File: config.mk
export PLATFORM = ihp-sg13g2
export DESIGN_NAME = genius_seq_ctrl
export DESIGN_NICKNAME = d
export VERILOG_FILES = /design/src/rtl/genius_pkg.sv /design/src/rtl/genius_lfsr.sv /design/src/rtl/genius_seq_ctrl.sv
export SDC_FILE = /design/constraint.sdc
export NUM_CORES = 1
export LEC_CHECK = 0
export BUFFER_PORTS_ARGS = -buffer_cell sg13g2_buf_4
export CORE_MARGIN = 22
export CORE_UTILIZATION = 55
export DETAILED_ROUTE_END_ITERATION = 12
export PLACE_DENSITY = 0.71
export SLEW_MARGIN = 20
export SYNTH_ARGS = -nofsm -noshare
export SYNTH_HDL_FRONTEND = slang
export SYNTH_SLANG_ARGS = --single-unit
File: constraint.sdc
create_clock -name clock -period 2.3 [get_ports clock]
set_input_delay 0.115 -clock clock [delete_from_list [all_inputs] [get_ports clock]]
set_output_delay 0.115 -clock clock [all_outputs]
set_load 0.005 [all_outputs]
File: src/rtl/genius_pkg.sv
// Shared types and constants for the Genius (Simon) sequencing controller.
package genius_pkg;

  // FSM states; the encodings double as the state code seen by the display logic.
  typedef enum logic [2:0] {
    IDLE     = 3'd0,
    GEN      = 3'd1,
    SHOW_ON  = 3'd2,
    SHOW_OFF = 3'd3,
    WAIT_IN  = 3'd4,
    WIN      = 3'd5,
    LOSE     = 3'd6
  } state_t;

  // One colour of the sequence: 0, 1 or 2 (LED / button index).
  typedef logic [1:0] symbol_t;

  // Feedback taps for x^8 + x^6 + x^5 + x^4 + 1 (register bits 7, 5, 4, 3).
  localparam logic [7:0] LFSR_TAPS = 8'hB8;

  // Only three colours exist, so the fourth LFSR pattern folds onto colour 0.
  function automatic symbol_t lfsr_to_symbol(input logic [1:0] low_bits);
    return (low_bits == 2'd3) ? 2'd0 : low_bits;
  endfunction

  function automatic int max3(input int a, input int b, input int c);
    int m;
    m = (a > b) ? a : b;
    return (m > c) ? m : c;
  endfunction

endpackage

File: src/rtl/genius_lfsr.sv
// Free-running 8-bit Fibonacci LFSR; advances every cycle and exposes the
// next colour symbol derived from its two low bits.
module genius_lfsr
  import genius_pkg::*;
#(
  parameter logic [7:0] SEED = 8'hA5
) (
  input  logic    i_clock,
  input  logic    i_reset,
  output symbol_t o_symbol
);

  logic [7:0] r_lfsr;

  // Shift left each cycle, feeding the XOR of the tapped bits into bit 0.
  always_ff @(posedge i_clock) begin
    if (i_reset) begin
      r_lfsr <= SEED;
    end else begin
      r_lfsr <= {r_lfsr[6:0], ^(r_lfsr & LFSR_TAPS)};
    end
  end

  assign o_symbol = lfsr_to_symbol(r_lfsr[1:0]);

endmodule

File: src/rtl/genius_seq_ctrl.sv
// Genius game sequencer: grows a random colour sequence, plays it back on
// the LEDs, then checks the player's presses against it.
module genius_seq_ctrl
  import genius_pkg::*;
#(
  parameter int         MAX_LEN        = 16,
  parameter int         SHOW_CYCLES    = 25000000,
  parameter int         GAP_CYCLES     = 12500000,
  parameter int         TIMEOUT_CYCLES = 250000000,
  parameter logic [7:0] SEED           = 8'hA5
) (
  input  logic                           clock,
  input  logic                           reset,
  input  logic                           start,
  input  logic [2:0]                     btn,
  output logic [2:0]                     led_show,
  output logic [$clog2(MAX_LEN+1)-1:0]   level,
  output logic [2:0]                     state_code,
  output logic                           input_ok,
  output logic                           win,
  output logic                           lose
);

  localparam int LW   = $clog2(MAX_LEN + 1);
  localparam int IW   = $clog2(MAX_LEN);
  localparam int TMAX = max3(SHOW_CYCLES, GAP_CYCLES, TIMEOUT_CYCLES);
  localparam int TW   = (TMAX > 1) ? $clog2(TMAX) : 1;

  state_t        r_state, w_state_next;
  logic [LW-1:0] r_level, w_level_next;
  logic [IW-1:0] r_idx, w_idx_next;
  logic [TW-1:0] r_timer, w_timer_next;
  logic          r_input_ok, w_input_ok_next;
  logic [2:0]    r_btn_prev;
  logic          r_start_prev;
  logic          w_mem_we;
  symbol_t       r_mem [MAX_LEN];

  symbol_t       w_symbol;
  logic [2:0]    w_btn_edge;
  logic          w_start_edge;
  logic [2:0]    w_expect_btn;
  logic          w_last;
  logic [IW-1:0] w_wr_addr;

  genius_lfsr #(.SEED(SEED)) u_lfsr (
    .i_clock  (clock),
    .i_reset  (reset),
    .o_symbol (w_symbol)
  );

  assign w_btn_edge   = btn & ~r_btn_prev;
  assign w_start_edge = start & ~r_start_prev;
  assign w_expect_btn = 3'b001 << r_mem[r_idx];
  assign w_last       = (LW'(r_idx) == (r_level - LW'(1)));
  // GEN only runs while level < MAX_LEN, so the low bits address the slot.
  assign w_wr_addr    = r_level[IW-1:0];

  // Next-state and datapath decisions for the game FSM.
  always_comb begin
    w_state_next    = r_state;
    w_level_next    = r_level;
    w_idx_next      = r_idx;
    w_timer_next    = r_timer;
    w_input_ok_next = 1'b0;
    w_mem_we        = 1'b0;
    unique case (r_state)
      IDLE: begin
        if (w_start_edge) begin
          w_state_next = GEN;
          w_level_next = '0;
        end
      end
      GEN: begin
        w_mem_we     = 1'b1;
        w_level_next = r_level + LW'(1);
        w_idx_next   = '0;
        w_timer_next = '0;
        w_state_next = SHOW_ON;
      end
      SHOW_ON: begin
        if (r_timer == TW'(SHOW_CYCLES - 1)) begin
          w_timer_next = '0;
          w_state_next = SHOW_OFF;
        end else begin
          w_timer_next = r_timer + TW'(1);
        end
      end
      SHOW_OFF: begin
        if (r_timer == TW'(GAP_CYCLES - 1)) begin
          w_timer_next = '0;
          if (w_last) begin
            w_idx_next   = '0;
            w_state_next = WAIT_IN;
          end else begin
            w_idx_next   = r_idx + IW'(1);
            w_state_next = SHOW_ON;
          end
        end else begin
          w_timer_next = r_timer + TW'(1);
        end
      end
      WAIT_IN: begin
        // The expected pattern is always one-hot, so a match implies exactly
        // one rising edge; any other non-empty edge set is a loss.
        if (w_btn_edge == w_expect_btn) begin
          w_input_ok_next = 1'b1;
          w_timer_next    = '0;
          if (w_last) begin
            w_state_next = (r_level == LW'(MAX_LEN)) ? WIN : GEN;
          end else begin
            w_idx_next = r_idx + IW'(1);
          end
        end else if (w_btn_edge != 3'b000) begin
          w_state_next = LOSE;
        end else if (r_timer == TW'(TIMEOUT_CYCLES - 1)) begin
          w_state_next = LOSE;
        end else begin
          w_timer_next = r_timer + TW'(1);
        end
      end
      WIN, LOSE: begin
        if (w_start_edge) begin
          w_state_next = GEN;
          w_level_next = '0;
        end
      end
      default: w_state_next = IDLE;
    endcase
  end

  // State, counters, edge-detect history and the registered ok pulse.
  always_ff @(posedge clock) begin
    if (reset) begin
      r_state      <= IDLE;
      r_level      <= '0;
      r_idx        <= '0;
      r_timer      <= '0;
      r_input_ok   <= 1'b0;
      r_btn_prev   <= 3'b000;
      r_start_prev <= 1'b0;
    end else begin
      r_state      <= w_state_next;
      r_level      <= w_level_next;
      r_idx        <= w_idx_next;
      r_timer      <= w_timer_next;
      r_input_ok   <= w_input_ok_next;
      r_btn_prev   <= btn;
      r_start_prev <= start;
    end
  end

  // Sequence storage; contents are meaningless until written by GEN.
  always_ff @(posedge clock) begin
    if (w_mem_we) begin
      r_mem[w_wr_addr] <= w_symbol;
    end
  end

  assign led_show   = (r_state == SHOW_ON) ? w_expect_btn : 3'b000;
  assign level      = r_level;
  assign state_code = r_state;
  assign input_ok   = r_input_ok;
  assign win        = (r_state == WIN);
  assign lose       = (r_state == LOSE);

endmodule

# Word-level counts from Yosys, hierarchy flattened
# Memory sizes are Yosys's and may differ from the RTL's. A register that Yosys moved wholly into a read port is not among the register bits.
# Cells that the tools add are included.
# word_totals
ram_bits	32
wordCells	84
in_bits	6
out_inout_bits	14
memories	1
register_bits	53
# classes
n_reduce_logical	12
bitwise_logic	5
eq_ne	22
muxes	31
n_addsub	4
n_shift	1
# memory_table
memory	depth	word_bits	read_ports	rd_ports_with_merged_regs	write_ports	line_no	source
r_mem	16	2	1	1	1	genius_seq_ctrl.sv:37	symbol_t r_mem [MAX_LEN];
# op_table
operator	n
two-way mux 28 bit	5
case mux 28 bit (4 select lines)	1
two-way mux 3 bit	10
adder 28 x 1 -> 28 bit (second input constant)	1
equality test 28 x 24 -> 1 bit (second input constant)	1
equality test 28 x 25 -> 1 bit (second input constant)	1
equality test 28 bit (second input constant)	1
two-way mux 4 bit	6
case mux 3 bit (5 select lines)	1
case mux 4 bit (3 select lines)	1
case mux 5 bit (2 select lines)	1
equality test 3 bit (second input constant)	3
inequality test 3 bit (second input constant)	3
inequality test 2 bit (second input constant)	4
XOR reduction 8 bit	1
equality test 3 x 2 -> 1 bit (second input constant)	2
nonzero test 3 bit	2
adder 5 x 1 -> 5 bit (second input constant)	1
equality test 4 x 5 -> 1 bit	1
equality test 5 bit (second input constant)	1
two-way mux 5 bit	1
AND reduction 5 bit	1
subtractor 5 x 1 -> 5 bit (second input constant)	1
adder 4 x 1 -> 4 bit (second input constant)	1
other kinds (20)	24

# Longest topological paths before layout
# Gate-level depths: netlist (run 1).
# logic_depth
depth_word	7
depth_mapped	11
ltp_nobuf	7

# By module
# A second synthesis (run 1) with hierarchy kept.
# hier_totals
hier_cells	516
area_unflattened_um2	9231.6
# modules_own_cells
module	area_per_inst_um2	cells_each	instances
genius_seq_ctrl	8690.9	494	1
genius_lfsr	540.7	22	1

# Worst setup path before layout (run 1)
# OpenSTA, ideal clock, no wires.
# synth_timing
kind	reg-to-reg
startpoint	reg with a tool-made name
endpoint	reg r_timer[18]
setup_ns	0.118
path_stages_with_launch	11
period_less_slack_ns	1.780
required_time_ns	2.182
arrival_ns	1.662
n_path_buf	3
setup_slack_ns	0.520
path_cell_list	dfrbpq_1 > buf_4 > mux4_1 > and3_1 > nor4_1 > a221oi_1 > a221oi_1 > buf_4 > buf_16 > nand4_1 > mux2_1
# synth_rtl
element	line_no	source
to (signal assigned)	genius_seq_ctrl.sv:146	r_timer <= w_timer_next;
to (decl)	genius_seq_ctrl.sv:32	logic [TW-1:0] r_timer, w_timer_next;

==> results.yml, run 1 <==
placed_design:
  gp_congestion: 0.464
  place_ws_ns: 0.138
  port_buffers: 19
  place_inst: 671
  dp_hpwl_um: 13100
cells_and_area:
  multi_input_area_um2: 4660
  layout-drive-gt1-share_pct: 6.70
  final_cells: 701
  finalNetCount: 702
  n_antenna_cell: 0
  seq_area_um2: 4360
  fillers: 849
  area_growth_pct: 13.4
routing:
  antenna_left: 0
  finalWirelength_um: 16800
  route.detailed.drc: 0
  wire_per_inst_um: 23.9
  wl_metal2_um: 9430
  dr.pass1.iters: 4
  drt_iter0_drc: 312
  vias: 4348
  metal4_length_um: 959
  wl_metal3_um: 6370
  post_drt_via_cell_ratio: 6.20
run_status:
  violations: "fanout limit"
  outcome: "finished, violations left"
clock_network:
  clockRootBuffer: "buf_4"
  cts_tree: "built"
  cts_buffers: 17
  cts_max_level: 4
  clk_pin_slew_ns: 0.04
  clkLatencyLatePin_ns: 0.35
  cts_buffer_depth: 2
  clock_sinks: 89
yosys:
  avgSynthCellArea_um2: 17.1
  synthCells: 565
  synth.distinct_cells: 35
  synth_area_leaders: "dfrbpq_1 (45%), mux2_1 (11%), nand3_1 (3.8%)"
  synth_ff_type: "dfrbpq_1"
  yosysTopAreaCellShare_pct: 45.1
  syn_area_um2: 9660
  ys_seq_area_share_pct: 45.1
  yosysTopAreaCell: "dfrbpq_1"
  ys_top_cells_by_count: "dfrbpq_1 (89), mux2_1 (58), nand3_1 (40)"
  synth.most_common_cell: "dfrbpq_1"
  ys_seq_elements: 89
  yosysWarnings: 1
pwr:
  vdd_ir_drop_max_v: 0.00585
  swShare_pct: 25.5
  p_int_uw: 3200
  p_leak_uw: 0.428
  comb_power_share_pct: 24.6
  p_seq_share_pct: 53.5
  pwr-share-clk_pct: 21.9
  power.switching_uw: 1090
  p_per_area_nw_per_um2: 392
sta:
  skew_ns: 0.0114
  tns_ns: 0
  fin_crit_sh_pct: 90.8
  hold_viol: 0
  fin_ws_ns: 0.211
  tightest_slew_ns: 0.518
  drv_slew: 0
  clock.fmax_mhz: 479
  setup_viol: 0
  min_period_ns: 2.09
  relSlewSlack_pct: 79.4
  drv_fanout: 1
  rsz0062_at_grt: "false"
floorplan:
  tap_cells: 0
  rows: 34
  boundaryPins: 20
  die_area_um2: 31200
  core_area_um2: 17000
  start_util_pct: 57.0
  die_w_um: 177
  die_h_um: 177
grt:
  grt_pass1_wl_um: 27100
  grt_pass1_vias: 4295
  use_metal4_pct: 0.423
  globalRouteTotalUtil_pct: 7.56
  grt_max_degree: 17
  overflow: 0
  grtUsagemetal3_pct: 10.2
  antenna_found_initial: 0
  top_usage_layer: "Metal2"
  grt_use_metal2_pct: 20.9
setup_path:
  path_max_fanout: 8
  critPathLaunchType: "flop"
  criticalPathCategory: "flop to flop"
  r2r-end: "r_timer[25]"
  cp.arrival_ns: 2.30
  end_kind: "flop"
  crit_end: "r_timer[25]"
  r2r_cells: 10
  r2r_slack_ns: 0.21
  worstPathRequired_ns: 2.51
worst_hold_path:
  holdCritPathClass: "flop to flop"
job:
  maxCapViolations: 0
[worst max-delay path, stage by stage (launching register included)]
cell and delay, ns:
dfrbpq_1 0.37, mux4_1 0.32, mux2_1 0.18, mux2_1 0.17, a21oi_1 0.11, a221oi_1 0.16, buf_2 0.15, buf_2 0.12
buf_1 0.15, nand3_1 0.13, a21oi_2 0.09
[cell usage in the layout, fill, tap and decap left out, drive strengths merged]
cell type,n
a221oi,10
nand2b,13
o21ai,10
or2,6
mux4,7
and4,6
a21oi,34
a22oi,2
dlygate4sd3,6
a21o,22
inv,45
mux2,58
nor4,16
or3,2
xnor2,5
dfrbpq,89
nand3,40
and2,9
nor2b,27
buf,75
nand2,31
nor2,37
tiehi,89
nand3b,3
nor3,13
or4,3
and3,22
xor2,3
nand4,18
[logic make-up after synthesis]
logic type	count (synthesis)	share of synthesized area (%)
simple gates	246	24.1
flops	89	45.1
compound gates	78	9.09
buf+inv	78	6.74
mux	65	13.7
xor+xnor	8	1.20
other cells	1	0.0751
[what timing repair did]
item | CTS | global route
hold buffers | 6 | 0
setup buffers | 0 | 0
gates resized for setup | 0 | 1
hold endpoints to repair | 6 | 0
setup endpoints to repair | 0 | 16
[state kept, by name (all words and copies together) (netlist names), named ones only]
| register | cells |
|---|---|
| r_start_prev | 1 |
| r_idx | 4 |
| level | 5 |
| r_timer | 28 |
| state_code | 3 |
| r_btn_prev | 3 |
| input_ok | 1 |
| u_lfsr.r_lfsr | 8 |
| r_mem | 32 |
[layout make-up]
| class | count | share of cell area (%) |
|---|---|---|
| Inverter | 38 | 1.89 |
| Clock buffer | 17 | 3.58 |
| Clock inverter | 7 | 0.348 |
| Multi-Input combinational cell | 397 | 42.5 |
| Sequential cell | 89 | 39.8 |
| Timing Repair Buffer | 64 | 6.03 |
| Tie cell | 89 | 5.89 |
[per-stage QoR]
step / hold slack, ns / util [%] / cell area, um^2 / total power [uW]
after detailed placement: 0.256 / 61.4 / 10400 / 3370
final: 0.263 / 64.6 / 11000 / 4300
after CTS: 0.267 / 64.5 / 10900 / 4320
after floorplan: 0.205 / - / 10300 / 3240
after global routing: 0.274 / 64.6 / 11000 / 4490
after global placement: 0.249 / 61.4 / 10400 / 3340
[per-layer routing]
layer   share of wire (%)  vias to the layer above
Metal1                  -                     2247
Metal2                 56                     1966
Metal3                 38                      135
Metal4                5.7                        0
Metal5                  0                        -
[how the worst min path moves through the flow]
stage                      from  slack, ns  cells after the start          endpoint
2_1_floorplan            btn[0]       0.21                      1     r_btn_prev[0]
4_1_cts        u_lfsr.r_lfsr[2]       0.27                      1  u_lfsr.r_lfsr[3]
6_report       u_lfsr.r_lfsr[2]       0.26                      1  u_lfsr.r_lfsr[3]
3_5_place_dp   u_lfsr.r_lfsr[2]       0.26                      1  u_lfsr.r_lfsr[3]
5_1_grt        u_lfsr.r_lfsr[2]       0.27                      1  u_lfsr.r_lfsr[3]
3_3_place_gp   u_lfsr.r_lfsr[2]       0.25                      1  u_lfsr.r_lfsr[3]
[power groups by stage]
stage | clock, uW | combinational (uW) | sequential, uW
after floorplan | 0 | 957 | 2290
after global placement | 0 | 1020 | 2320
after detailed placement | 0 | 1040 | 2320
after CTS | 965 | 1050 | 2300
after global routing | 1010 | 1170 | 2310
final | 940 | 1060 | 2300
No activity file was read; power rests on OpenSTA's default activity.
==> inputs of run 2 (changes only) <==
- CORE_ASPECT_RATIO: unset -> 1.5
==> run 2 against run 1 <==
  * The run still ends with fanout limit unresolved
  * Sequential share of layout area decreased by 1.1 points
  * Critical path depth decreased by 1
  * Clock power increased by 62%
  * Via count increased by 0.39%
  * Core utilization increased by 1.2 points
  * Final cell count decreased by 0.43%
  * Global-route usage increased by 0.33 points
  * Sequential power about the same
  * Critical path type unchanged
  * Largest power group unchanged
==> results.yml, run 2 (same netlist as run 1, synthesis figures left out) <==
cells_and_area:
  n_antenna_cell: 0
  largest-register: "r_mem"
  final_cell_mix: "dfrbpq_1 (89), tiehi (89), mux2_1 (58)"
  layout-drive-gt1-share_pct: 6.59
  largest_reg_flops: 32
  largestRegisters: "r_mem: 32 flops, r_timer: 28 flops, u_lfsr.r_lfsr: 8 flops"
  final_cells: 698
  finalNetCount: 699
  stdcell_area_um2: 11300
  area_growth_pct: 16.8
clock_network:
  cts_max_level: 4
  clk_pin_slew_ns: 0.03
  cts_tree: "built"
  clockRootBuffer: "buf_8"
  cts_buffer_depth: 2
  cts_buffers: 17
  clock_sinks: 89
  clkLatencyLatePin_ns: 0.30
  postCtsSetupBuffers: 0
setup_path:
  cp.arrival_ns: 2.24
  path_max_fanout: 8
  crit_family: "multiplexers"
  r2r-end: "r_timer[6]"
  worstPathRequired_ns: 2.46
  r2r_slack_ns: 0.22
  critPathLaunchType: "flop"
  critical_path_buf_inv_count: 2
  end_kind: "flop"
  criticalPathCategory: "flop to flop"
  r2r_cells: 9
  cpMaxStageDelayCell: "dfrbpq_1"
  path_cells: "mux4_1, mux2_1, mux2_1, a21o_1, a221oi_1, buf_1, buf_1, nand2_1, a21oi_1"
  cp_slowest_stage_delay_ns: 0.36
sta:
  setup_viol: 0
  skew_ns: 0.00522
  hold_viol: 0
  tightest_slew_ns: 0.487
  drv_fanout: 1
  fin_ws_ns: 0.224
  tns_ns: 0
  rsz0062_at_grt: "false"
  fin_crit_sh_pct: 90.3
  clock.fmax_mhz: 482
  drv_slew: 0
  min_period_ns: 2.08
  fin_hold_ws_ns: 0.263
  relSlewSlack_pct: 80.6
worst_hold_path:
  holdCritPathClass: "flop to flop"
  min_from: "u_lfsr.r_lfsr[2]"
  min_to: "u_lfsr.r_lfsr[3]"
  min_path_cells: 1
routing:
  wl_metal2_um: 10600
  dr.pass1.iters: 5
  wire_per_inst_um: 25.4
  wl_metal3_um: 5840
  finalWirelength_um: 17700
  antenna_left: 0
  vias: 4365
  route.detailed.drc: 0
  metal4_length_um: 1230
  drt_iter0_drc: 258
  post_drt_via_cell_ratio: 6.25
placed_design:
  place_ws_ns: 0.153
  port_buffers: 19
  place_area_um2: 10400
  gp_congestion: 0.480
  dp_hpwl_um: 14000
  place_inst: 669
pwr:
  vdd_ir_drop_max_v: 0.0107
  p_per_area_nw_per_um2: 434
  p_leak_uw: 0.429
floorplan:
  rows: 42
  boundaryPins: 20
  die_h_um: 206
  start_util_pct: 56.4
  core_area_um2: 17100
  die_area_um2: 31400
  tap_cells: 0
  die_w_um: 152
grt:
  globalRouteTotalUtil_pct: 7.89
  grt_pass1_wl_um: 27900
  antenna_found_initial: 0
  grt_pass1_vias: 4306
  grt_max_degree: 17
  overflow: 0
run_status:
  outcome: "finished, violations left"
  violations: "fanout limit"
job:
  maxCapViolations: 0
run 2: cell count changes in the layout (fill, tap and decap cells not counted):
cell | previous run | this run
buf_1 | 37 | 36
buf_16 | 0 | 16
buf_2 | 2 | 1
buf_4 | 20 | 19
buf_8 | 16 | 1
dlygate4sd3_1 | 6 | 5
run 2: power breakdown:
group	total [uW]	internal (uW)	switching, uW
clock	1520	1050	476
combinational	1070	417	652
sequential	2300	2240	63.0
total	4900	3710	1190
run 2: how the worst max path moves through the flow:
stage / start / slack [ns] / cells after the start / end
CTS: flop / 0.13 / 9 / r_timer[6]
floorplan: flop / 0.52 / 10 / r_timer[18]
finish: flop / 0.22 / 9 / r_timer[6]
global route: flop / 0.11 / 8 / r_timer[18]
detailed placement: flop / 0.15 / 9 / r_timer[6]
global placement: flop / 0.24 / 9 / r_timer[17]
run 2: metal layers:
layer	vias to the layer above	part of all wire (%)	track usage [%]
Metal1	2251	-	-
Metal2	1968	60	23.8
Metal3	146	33	9.19
Metal4	0	6.9	0.653
Metal5	-	0	0
run 2: worst register-to-register path, stage by stage (launching register included):
cell	delay (ns)
dfrbpq_1	0.36
mux4_1	0.32
mux2_1	0.17
mux2_1	0.15
a21o_1	0.15
a221oi_1	0.19
buf_1	0.18
buf_1	0.16
nand2_1	0.15
a21oi_1	0.11
run 2: cell type report:
class                   count  area, um^2
clock inverters             7        38.1
clock buffers              17         749
inverters                  38         207
tie cells                  89         646
repair buffers             61         628
flip-flops and latches     89        4360
fillers                   843        5860
multi-input cells         397        4660
run 2: through the flow:
stage / utilization [%] / total power (uW)
after floorplan: - / 3240
after global placement: 60.7 / 3340
after detailed placement: 60.7 / 3360
after CTS: 65.7 / 4910
after global routing: 65.8 / 5090
final: 65.8 / 4900
run 2: repair_timing:
item | in CTS | in global routing
endpoints found under the hold margin | 4 | 0
hold buffers | 5 | 0
endpoints found under the setup margin | 0 | 15
gates resized for setup | 0 | 1
==> inputs of run 3 (changes only) <==
- clock period: 2.3 -> 2.5 ns (I/O delays scaled with it)
==> run 3 against run 2 <==
  * The flow still finishes with violations (fanout limit)
  * Sequential power shrank 8%
  * Fmax shrank 5.9%
  * Combinational power shrank 7%
  * Hold slack lost 0.00053 ns
  * Design area shrank 0.31%
  * Power shrank 7.4%
  * Non-clock buffer count shrank 4
  * Clock skew shrank 0.00077 ns
  * Critical path type unchanged
  * Highest routed layer unchanged
==> results.yml, run 3 (same netlist as run 1, synthesis figures left out) <==
floorplan:
  die_w_um: 152
  die_h_um: 206
  rows: 42
  boundaryPins: 20
  tap_cells: 0
  start_util_pct: 56.4
  die_area_um2: 31400
  core_area_um2: 17100
sta:
  drv_slew: 0
  tightest_slew_ns: 0.520
  min_period_ns: 2.21
  skew_ns: 0.00444
  fin_crit_sh_pct: 88.3
  drv_fanout: 1
  fin_hold_ws_ns: 0.262
  tns_ns: 0
  clock.fmax_mhz: 453
  relSlewSlack_pct: 79.3
  hold_viol: 0
  setup_viol: 0
  rsz0062_at_grt: "false"
clock_network:
  clock_sinks: 89
  postCtsSetupBuffers: 0
  cts_tree: "built"
  cts_resized: 0
  cts_hold_buf: 5
  cts_buffer_depth: 2
  clockRootBuffer: "buf_8"
  clk_pin_slew_ns: 0.03
  clkLatencyLatePin_ns: 0.30
  cts_max_level: 4
  cts_buffers: 17
routing:
  route.detailed.drc: 0
  vias: 4402
  finalWirelength_um: 18000
  wl_metal3_um: 5790
  dr.pass1.iters: 4
  highest_layer: "Metal4"
  drt_iter0_drc: 253
  metal4_length_um: 1450
  post_drt_via_cell_ratio: 6.34
  antenna_left: 0
  wl_metal2_um: 10800
  wire_per_inst_um: 26.0
setup_path:
  path_cells: "mux4_1, mux2_1, mux2_1, a21oi_1, a221oi_1, buf_2, buf_1, nand3_1, a21oi_2"
  r2r_cells: 9
  critical_path_buf_inv_count: 2
  worstPathRequired_ns: 2.66
  cpMaxStageDelayCell: "dfrbpq_1"
  cp_common_cell: "mux2_1"
  crit_family: "multiplexers"
  criticalPathCategory: "flop to flop"
  critPathLaunchType: "flop"
  r2r-end: "r_timer[27]"
  r2r_slack_ns: 0.29
  cp_slowest_stage_delay_ns: 0.38
  path_max_fanout: 7
  end_kind: "flop"
  cp.arrival_ns: 2.37
worst_hold_path:
  min_from: "u_lfsr.r_lfsr[2]"
  min_to: "u_lfsr.r_lfsr[3]"
  min_path_cells: 1
  holdCritPathClass: "flop to flop"
grt:
  grt_pass1_wl_um: 28200
  antenna_found_initial: 0
  grt_pass1_vias: 4233
  overflow: 0
  globalRouteTotalUtil_pct: 8.02
  grt_max_degree: 17
pwr:
  total_power_uw: 4540
  vdd_ir_drop_max_v: 0.00712
  p_leak_uw: 0.427
  p_per_area_nw_per_um2: 403
cells_and_area:
  largest_reg_flops: 32
  n_antenna_cell: 0
  area_growth_pct: 16.4
  stdcell_area_um2: 11200
  largestRegisters: "r_mem: 32 flops, r_timer: 28 flops, u_lfsr.r_lfsr: 8 flops"
  final_cell_mix: "dfrbpq_1 (89), tiehi (89), mux2_1 (58)"
  layout-drive-gt1-share_pct: 6.92
  fillers: 849
  finalNetCount: 695
  largest-register: "r_mem"
job:
  maxCapViolations: 0
placed_design:
  gp_congestion: 0.491
  port_buffers: 19
  dp_hpwl_um: 14200
  place_area_um2: 10400
run_status:
  outcome: "finished, violations left"
  violations: "fanout limit"
run 3: metrics by stage:
step / util [%] / cells / setup WS (ns)
after detailed placement: 60.5 / 665 / 0.355
after global placement: 60.5 / 665 / 0.442
final: 65.6 / 694 / 0.293
after floorplan: - / 653 / 0.720
after CTS: 65.6 / 694 / 0.335
after global routing: 65.6 / 694 / 0.175
run 3: worst max-delay path by stage:
| stage | from | end | slack, ns | cells past startpoint |
|---|---|---|---|---|
| after floorplan | flop | r_timer[18] | 0.72 | 10 |
| after global placement | flop | r_timer[25] | 0.44 | 9 |
| after detailed placement | flop | r_timer[25] | 0.36 | 9 |
| after CTS | flop | r_timer[25] | 0.34 | 9 |
| after global routing | flop | r_timer[25] | 0.17 | 9 |
| final | flop | r_timer[27] | 0.29 | 9 |
run 3: cell type report:
type / count / area (um^2) / share of cell area (%)
tie cells: 89 / 646 / 5.74
clock inverters: 7 / 38.1 / 0.339
multi-input cells: 397 / 4640 / 41.3
inverters: 38 / 207 / 1.84
flip-flops and latches: 89 / 4360 / 38.8
repair buffers: 57 / 604 / 5.37
clock buffers: 17 / 749 / 6.66
run 3: metal layers:
metal	vias to the layer above	track usage, %
Metal5	-	0
Metal4	0	1.22
Metal3	185	8.96
Metal2	1976	24.2
Metal1	2241	-
run 3: where the power goes:
| group | internal, uW | switching, uW |
|---|---|---|
| sequential | 2060 | 62.9 |
| combinational | 397 | 600 |
| clock | 966 | 451 |
| total | 3420 | 1110 |
